**config.mk**
```make
export PLATFORM = ihp-sg13g2
export DESIGN_NAME = sync_fifo_ctrl
export DESIGN_NICKNAME = d
export VERILOG_FILES = /design/src/rtl/sync_fifo_ctrl.sv
export SDC_FILE = /design/constraint.sdc
export NUM_CORES = 1
export LEC_CHECK = 0
export BUFFER_PORTS_ARGS = -buffer_cell sg13g2_buf_2
export CORE_UTILIZATION = 30
export DETAILED_ROUTE_END_ITERATION = 8
export HOLD_SLACK_MARGIN = 0.06
export PLACE_DENSITY = 0.55
export SKIP_CTS_REPAIR_TIMING = 1
export SYNTH_ARGS = -nofsm -noshare
export SYNTH_HDL_FRONTEND = slang
export SYNTH_SLANG_ARGS = --single-unit
```
**constraint.sdc**
```tcl
create_clock -name wclk -period 1.56 [get_ports wclk]
set_input_delay 0.468 -clock wclk [delete_from_list [all_inputs] [get_ports wclk]]
set_output_delay 0.468 -clock wclk [all_outputs]
set_load 0.02 [all_outputs]
```
**src/rtl/sync_fifo_ctrl.sv**
```systemverilog
// sync_fifo_ctrl: single-clock FIFO controller with internal register storage.
//   Generic width/depth, occupancy count, almost-full/almost-empty thresholds,
//   sticky overflow/underflow flags and a synchronous flush (clear).
//   All flags are registered and reflect post-edge state.
// Optional feature macro: SYNC_FIFO_FWFT_EN
//   undefined : rdata registered, valid one cycle after an accepted rinc
//   defined   : first-word fall-through, rdata shows mem[rptr] while not empty
// Ports:
//   wclk, wrst_n         clock, async active-low reset
//   clear                synchronous flush (priority over winc/rinc)
//   winc, wdata          write request / data
//   rinc, rdata          read request / data
//   wfull, rempty        full / empty
//   walmost_full         count >= AF_THRESH
//   ralmost_empty        count <= AE_THRESH
//   count                occupancy 0..DEPTH
//   overflow, underflow  sticky write-while-full / read-while-empty
module sync_fifo_ctrl #(
  parameter int unsigned DATA_WIDTH = 8,
  parameter int unsigned ADDR_WIDTH = 4,
  parameter int unsigned AF_THRESH  = 14,
  parameter int unsigned AE_THRESH  = 2
) (
  input  logic                  wclk,
  input  logic                  wrst_n,
  input  logic                  clear,
  input  logic                  winc,
  input  logic [DATA_WIDTH-1:0] wdata,
  input  logic                  rinc,
  output logic [DATA_WIDTH-1:0] rdata,
  output logic                  wfull,
  output logic                  rempty,
  output logic                  walmost_full,
  output logic                  ralmost_empty,
  output logic [ADDR_WIDTH:0]   count,
  output logic                  overflow,
  output logic                  underflow
);

  localparam int unsigned DEPTH = 1 << ADDR_WIDTH;
  localparam int unsigned PW    = ADDR_WIDTH + 1;

  logic [DATA_WIDTH-1:0] r_mem [DEPTH];
  logic [PW-1:0]         r_wptr;
  logic [PW-1:0]         r_rptr;
  logic [PW-1:0]         r_count;
  logic                  r_wfull;
  logic                  r_rempty;
  logic                  r_afull;
  logic                  r_aempty;
  logic                  r_overflow;
  logic                  r_underflow;

  logic                  w_wr_acc;
  logic                  w_rd_acc;
  logic [PW-1:0]         w_wptr_nxt;
  logic [PW-1:0]         w_rptr_nxt;
  logic [PW-1:0]         w_count_nxt;
  logic [PW-1:0]         w_ptr_xor;

  // Accept decisions and next pointer/count values
  always_comb begin
    w_wr_acc    = winc & ~r_wfull;
    w_rd_acc    = rinc & ~r_rempty;
    w_wptr_nxt  = r_wptr;
    w_rptr_nxt  = r_rptr;
    w_count_nxt = r_count;
    if (w_wr_acc) w_wptr_nxt = r_wptr + PW'(1);
    if (w_rd_acc) w_rptr_nxt = r_rptr + PW'(1);
    if (w_wr_acc && !w_rd_acc) w_count_nxt = r_count + PW'(1);
    if (w_rd_acc && !w_wr_acc) w_count_nxt = r_count - PW'(1);
    // Full when pointers differ only in the wrap bit
    w_ptr_xor   = w_wptr_nxt ^ w_rptr_nxt;
  end

  // Pointers, count, flags and sticky errors
  always_ff @(posedge wclk or negedge wrst_n) begin
    if (!wrst_n) begin
      r_wptr      <= '0;
      r_rptr      <= '0;
      r_count     <= '0;
      r_wfull     <= 1'b0;
      r_rempty    <= 1'b1;
      r_afull     <= 1'b0;
      r_aempty    <= 1'b1;
      r_overflow  <= 1'b0;
      r_underflow <= 1'b0;
    end else if (clear) begin
      r_wptr      <= '0;
      r_rptr      <= '0;
      r_count     <= '0;
      r_wfull     <= 1'b0;
      r_rempty    <= 1'b1;
      r_afull     <= 1'b0;
      r_aempty    <= 1'b1;
      r_overflow  <= 1'b0;
      r_underflow <= 1'b0;
    end else begin
      r_wptr   <= w_wptr_nxt;
      r_rptr   <= w_rptr_nxt;
      r_count  <= w_count_nxt;
      r_wfull  <= (w_ptr_xor == {1'b1, {ADDR_WIDTH{1'b0}}});
      r_rempty <= (w_ptr_xor == '0);
      r_afull  <= (w_count_nxt >= PW'(AF_THRESH));
      r_aempty <= (w_count_nxt <= PW'(AE_THRESH));
      if (winc && r_wfull)  r_overflow  <= 1'b1;
      if (rinc && r_rempty) r_underflow <= 1'b1;
    end
  end

  // Storage array, intentionally not reset
  always_ff @(posedge wclk) begin
    if (w_wr_acc && !clear) r_mem[r_wptr[ADDR_WIDTH-1:0]] <= wdata;
  end

`ifdef SYNC_FIFO_FWFT_EN
  // Head word presented directly from storage; zero while empty
  assign rdata = r_rempty ? '0 : r_mem[r_rptr[ADDR_WIDTH-1:0]];
`else
  logic [DATA_WIDTH-1:0] r_rdata;

  // Registered read; holds across clear and idle cycles
  always_ff @(posedge wclk or negedge wrst_n) begin
    if (!wrst_n)                 r_rdata <= '0;
    else if (w_rd_acc && !clear) r_rdata <= r_mem[r_rptr[ADDR_WIDTH-1:0]];
  end

  assign rdata = r_rdata;
`endif

  assign wfull         = r_wfull;
  assign rempty        = r_rempty;
  assign walmost_full  = r_afull;
  assign ralmost_empty = r_aempty;
  assign count         = r_count;
  assign overflow      = r_overflow;
  assign underflow     = r_underflow;

endmodule

```
==> results of run 1 <==
-- power by group --
part	internal (mW)	switching, mW	total (mW)
logic	0.658	0.492	1.15
clock network	3.04	1.36	4.41
registers	6.04	0.161	6.20
-- path summary, 6_finish.rpt --
| path | start | end | slack, ns | cells after the start |
|---|---|---|---|---|
| min in group asynchronous | wrst_n | underflow$_DFFE_PN0P_ | 0.35 | 1 |
| worst max-delay path | r_rptr[0]$_DFF_PN0_ | rdata[3]$_DFFE_PN0P_ | 0.27 | 6 |
| worst min-delay path | underflow$_DFFE_PN0P_ | underflow$_DFFE_PN0P_ | 0.28 | 2 |
| max in group asynchronous | wrst_n | rdata[3]$_DFFE_PN0P_ | 0.89 | 2 |
| worst min register to register | underflow$_DFFE_PN0P_ | underflow$_DFFE_PN0P_ | 0.28 | 2 |
| worst max register to register | r_rptr[0]$_DFF_PN0_ | rdata[3]$_DFFE_PN0P_ | 0.27 | 6 |
-- stage by stage --
step | area (µm²) | setup TNS, ns | util [%] | worst slack, ns
finish | 16200 | 0 | 37.3 | 0.275
global route | 16200 | 0 | 37.3 | 0.135
CTS | 16200 | 0 | 37.3 | 0.253
detailed placement | 14700 | -0.00833 | 33.8 | -0.00592
global placement | 14700 | 0 | 33.8 | 0.0112
floorplan | 14100 | 0 | - | 0.186
-- cell usage after synthesis --
library cell | n | area (µm²)
buf_1 | 22 | 160
mux2_1 | 130 | 2360
nand2b_2 | 1 | 14.5
o21ai_1 | 4 | 36.3
buf_2 | 23 | 209
nor2b_1 | 7 | 63.5
nor4_1 | 2 | 21.8
and4_1 | 1 | 14.5
and2_1 | 6 | 54.4
xnor2_1 | 14 | 203
buf_8 | 1 | 23.6
nand3_1 | 7 | 63.5
xor2_1 | 6 | 87.1
tiehi | 1 | 7.26
buf_4 | 5 | 72.6
nand4_1 | 3 | 32.7
dfrbpq_1 | 157 | 7690
a21oi_1 | 13 | 118
nor2_1 | 29 | 210
inv_1 | 9 | 49.0
nor3_1 | 5 | 45.4
a21o_1 | 6 | 76.2
a22oi_1 | 15 | 163
nand2b_1 | 4 | 36.3
or2_1 | 2 | 18.1
nor2b_2 | 1 | 12.7
mux4_1 | 34 | 1300
nand2_1 | 8 | 58.1
-- registers in the layout (all words and copies together), names as in the netlist, 5 cells and up --
register  flops
r_mem       128
r_rptr        5
rdata         8
count         5
r_wptr        5
-- logic make-up after synthesis --
family,Yosys count
xor+xnor,20
buf+inv,60
other cells,1
simple gates,76
flops,157
mux,164
compound gates,38
-- routing by layer --
metal	up-vias	share of wire, %	global-route usage, %
Metal3	45	45	9.17
Metal4	0	1.4	0
Metal1	2347	-	-
Metal2	2077	54	14.0
Metal5	-	0	0
-- worst min-delay path, delay by kind of cell (launching register included) --
kind / cells / cell delay, ns
simple gates: 1 / 0.03
compound gates: 1 / 0.04
flops: 1 / 0.17
-- cell type report --
class / count / share of cell area [%]
flip-flops and latches: 157 / 47.4
tie cells: 128 / 5.72
clock inverters: 3 / 0.101
inverters: 9 / 0.302
repair buffers: 103 / 6.55
multi-input cells: 298 / 30.7
clock buffers: 49 / 9.26
==> impl_results.md, run 1 <==
- Syn Inst Count: 516
- Critical path endpoint category: flip-flop
- Most frequent cells in the layout: dfrbpq_1, mux2_1, tiehi, buf_8, buf_2
- Period utilization: 82.4%
- Largest net degree at the start of global routing: 17
- Via/cell ratio: 5.98
- Clk buf depth: 3
- # rows: 55
- Core region area: 0.0435 mm²
- Initial drt markers: 164
- Gp weighted congestion: 0.446
- Die Wd: 245 µm
- FILL cells: 2662
- Total track usage: 5.68%
- Max VDD drop: 18.0 mV
- Placed instance count: 695
- DRC viols: 0
- Synth unique cells: 28
- Syn_area_per_cell: 25.6 µm²
- Routed Wire Length: 24800 µm
- Hold Path Class: flip-flop to flip-flop
- Total CTS buffers: 49
- Peak Freq: 0.778 GHz
- Most common cell after layout, fill and taps aside: dfrbpq_1
- Clock Sinks: 157
- Hold Slack: 0.280 ns
- Final worst path period need: 1.29 ns
- Final-report hold violation count: 0
- Static Leak: 1810 nW
- RSZ-0062 raised after global routing: false
- Initial Utilization: 30.3%
- Antenna fix cells: 0
- Grt ovf: 0
- Critical path class: flip-flop to flip-flop
- I/O pin cnt: 32
- Max-slew violation count: 0
- Drt pass-1 iters: 4
- Flip-flop and latch area: 0.00769 mm²
- Required time worst endpoint: 1.82 ns
- Die height: 245 µm
- Max stage delay cell, worst path: mux4_1
- Compound-Gate Fraction of Synth Area: 2.98%
- Slew @ Worst Pin: 0.303 ns
- Delay-heaviest family, CP: compound AO/OA/AOI/OAI gates
- Register area share after synthesis: 58.3%
- Xor/xnor share of the synthesized area: 2.20%
- Max stage delay on crit path: 0.27 ns
- Nets: 759
- Area of the multi-input gates: 0.00498 mm²
- Slew margin rel.: 87.9%
- Status: finished, violations left
- Worst-path fanout max: 7
- CP arrival: 1.54 ns
- PortBufs: 31
- Failing checks: fanout limit
- Combinational family with the most area after synthesis: multiplexers
- Buf/Inv on CP: 2
- Simple-gate share of the synthesized area: 4.90%
- Num tapcells: 0
- Initial antenna violation count: 0
- Vias in the first global route: 4935
- Final cell count without fillers: 747
- Crit-path cells: buf_4, buf_1, mux4_1, a22oi_1, a21oi_1, a21o_1
- Wire per inst: 33.2 µm
- Worst setup SP type: flip-flop
- Metal4 Routed Length: 336 µm
- Wire length on Metal2: 13300 µm
- Via count: 4469
- Tot Pwr: 11.8 mW
- Final setup violation count: 0
- Die area: 0.0599 mm²
- Metal3 WL: 11100 µm
- Clock Skew: 0.00599 ns
- Synthesized flop and latch total: 157
- Synthesis-to-layout area growth: 23.0%
- CTS tree: done
- Cell Area, Synth: 0.0132 mm²
- H-tree Lvls: 5
- Antenna viol nets, final: 0
- Global-route wire length before repair: 37200 µm
- Share of layout cells above drive strength 1: 15.1%
- HPWL after DPL: 17500 µm
- Clock Pin Slew Worst Setup and Hold Paths: 0.02 ns
- Clock root cell: buf_8
- Mux contribution to synthesized area: 27.7%
- Max-cap violation count: 0
- Clk Latency, worst-skew pair: 0.37 ns
- Max-fanout violation count: 1
- Syn. warnings: 1
- PD cells: 724 mW/mm²
Note: power is estimated with default switching activity, not from simulation.
==> inputs of run 2 (changes only) <==
==> constraint.sdc (replaced) <==
create_clock -name wclk -period 1.3 [get_ports wclk]
set_input_delay 0.39 -clock wclk [delete_from_list [all_inputs] [get_ports wclk]]
set_output_delay 0.39 -clock wclk [all_outputs]
set_load 0.02 [all_outputs]
==> run 2 against run 1 <==
  * Via count up 1.8%
  * Clock skew down 0.0014 ns
  * Critical path depth down 2
  * Worst setup slack worse by 0.21 ns
  * Highest routed layer unchanged
  * The run still ends with fanout limit unresolved
  * Power up 20%
  * Sequential power up 20%
==> impl_results.md, run 2 (synthesis results as in run 1) <==
- Core region area: 0.0435 mm² (unchanged)
- Grt ovf: 0 (unchanged)
- H-tree Lvls: 5 (unchanged)
- FILL cells: 2617 (-1.7%)
- Total CTS buffers: 49 (unchanged)
- I/O pin cnt: 32 (unchanged)
- Clock root cell: buf_8
- Slew margin rel.: 80.3% (-7.6 points)
- CP arrival: 1.48 ns (-0.06 ns)
- Antenna fix cells: 0 (unchanged)
- Clk Latency, worst-skew pair: 0.37 ns (about the same)
- Final cell count without fillers: 771 (+3.2%)
- DRC viols: 0 (unchanged)
- Required time worst endpoint: 1.55 ns (-0.27 ns)
- R2r worst-path depth: 4 (-2)
- Tot Pwr: 14.2 mW (+20%)
- Max-fanout violation count: 1 (unchanged)
- Total track usage: 5.78% (+0.11 points)
- Period utilization: 94.7% (+12 points)
- Die height: 245 µm (unchanged)
- Via count: 4548 (+1.8%)
- Slew @ Worst Pin: 0.494 ns (+0.191 ns)
- Gp weighted congestion: 0.447 (+0.18%)
- Placed instance count: 719 (+3.5%)
- Max VDD drop: 10.7 mV (-40%)
- Max-cap violation count: 0 (unchanged)
- Synthesis-to-layout area growth: 25.1%
- Clock Pin Slew Worst Setup and Hold Paths: 0.02 ns (about the same)
- Wire length on Metal2: 13100 µm (-1.1%)
- Nets: 783 (+3.2%)
- Final worst path period need: 1.23 ns (-0.0547 ns)
- RSZ-0062 raised after global routing: false
- Hold Path Class: input pin to flip-flop
- Critical path class: flip-flop to flip-flop
- Initial Utilization: 30.3% (unchanged)
- Worst setup SP type: flip-flop
- PD cells: 858 mW/mm² (+18%)
- Share of layout cells above drive strength 1: 16.2% (+1.1 points)
- Routed Wire Length: 25100 µm (+1.4%)
- Metal4 Routed Length: 399 µm (+19%)
- Metal4 usage: 0.124% (+0.12 points)
- Initial antenna violation count: 0 (unchanged)
- Peak Freq: 0.813 GHz (+4.4%)
- Min-Delay Path Depth: 2 (unchanged)
- FF-to-FF End: rdata[6]$_DFFE_PN0P_
- Metal3 usage: 9.74% (+0.57 points)
- Failing checks: fanout limit
- Largest net degree at the start of global routing: 17 (unchanged)
- Hold Slack: 0.236 ns (-0.0438 ns)
- Final setup violation count: 0 (unchanged)
- Critical path endpoint category: flip-flop
- # rows: 55 (unchanged)
- Static Leak: 1800 nW (-0.33%)
- Global-route wire length before repair: 38100 µm (+2.4%)
- CTS tree: done
- Clk buf depth: 3 (unchanged)
- Die area: 0.0599 mm² (unchanged)
- Clock Sinks: 157 (unchanged)
- Critical Path Sink: rdata[6]$_DFFE_PN0P_
- Num tapcells: 0 (unchanged)
- Final-report hold violation count: 0 (unchanged)
- Via/cell ratio: 5.90 (-1.4%)
- Status: finished, violations left
- PortBufs: 31 (unchanged)
- Setup_tns: 0 ns (unchanged)
- Worst R2R Start: r_rptr[1]$_DFF_PN0_
- Clock Skew: 0.00462 ns (-0.00137 ns)
- Antenna viol nets, final: 0 (unchanged)
- Metal3 WL: 11600 µm (+3.8%)
- Reg2Reg Setup Slack: 0.07 ns (-0.21 ns)
- Metal2 usage: 13.6% (-0.37 points)
- Final std cell area, no fill: 0.0165 mm² (+1.7%)
- CP startpoint: r_rptr[1]$_DFF_PN0_
- Worst-path fanout max: 7 (unchanged)
- Initial drt markers: 181 (+10%)
- Number of flip-flops under the largest register name: 128 (unchanged)
- GR peak layer: Metal2
- Vias in the first global route: 5070 (+2.7%)
- Wire per inst: 32.6 µm (-1.8%)
- Max-slew violation count: 0 (unchanged)
- Drt pass-1 iters: 4 (unchanged)
- Area after DPL: 0.0150 mm² (+1.7%)
- HPWL after DPL: 18200 µm (+3.9%)
- Die Wd: 245 µm (unchanged)
- Most frequent cells in the layout: dfrbpq_1, mux2_1, tiehi, buf_1
- Most common cell after layout, fill and taps aside: dfrbpq_1
[run 2: cell types whose count changed in the layout (fill, tap and decap cells not counted), sizes merged]
cell,previous run,this run
buf,152,176
[run 2: cell type report]
cell class                      instances  area (µm²)  share of cell area (%)
Clock inverter                          3        16.3                  0.0989
Clock buffer                           49        1500                    9.11
Sequential cell                       157        7690                    46.6
Tie cell                              128         929                    5.63
Multi-Input combinational cell        298        5000                    30.3
Inverter                                9        49.0                   0.297
Timing Repair Buffer                  127        1320                    7.99
[run 2: through the flow]
| step | util (%) | worst slack, ns |
|---|---|---|
| 2_1_floorplan | - | 0.00371 |
| 3_5_place_dp | 34.4 | -0.183 |
| 3_3_place_gp | 34.4 | -0.159 |
| 6_report | 37.9 | 0.0694 |
| 4_1_cts | 37.9 | 0.0649 |
| 5_1_grt | 37.9 | 0.00739 |
[run 2: worst min path at each step]
| stage | startpoint | end | slack (ns) |
|---|---|---|---|
| after floorplan | r_mem[10][2]$_DFFE_PP_ | r_mem[10][2]$_DFFE_PP_ | 0.30 |
| after detailed placement | overflow$_DFFE_PN0P_ | overflow$_DFFE_PN0P_ | 0.28 |
| after global placement | underflow$_DFFE_PN0P_ | underflow$_DFFE_PN0P_ | 0.27 |
| final | wdata[7] | r_mem[5][7]$_DFFE_PP_ | 0.24 |
| after global routing | wdata[7] | r_mem[5][7]$_DFFE_PP_ | 0.21 |
| after CTS | wdata[7] | r_mem[5][7]$_DFFE_PP_ | 0.21 |
[run 2: report_power, final]
| group | switching, mW | total [mW] | internal, mW |
|---|---|---|---|
| sequential | 0.202 | 7.45 | 7.24 |
| combinational | 0.610 | 1.43 | 0.822 |
| clock | 1.62 | 5.28 | 3.65 |
[run 2: worst max-delay path, cell delays in order (launching register included)]
cell and delay [ns]:
dfrbpq_1 0.23, nor2_1 0.41, a22oi_1 0.25, a21oi_1 0.13, a21o_1 0.09
[run 2: layer usage]
layer / vias up / share of wire (%)
Metal1: 2396 / -
Metal3: 65 / 46
Metal5: - / 0
Metal2: 2087 / 52
Metal4: 0 / 1.6
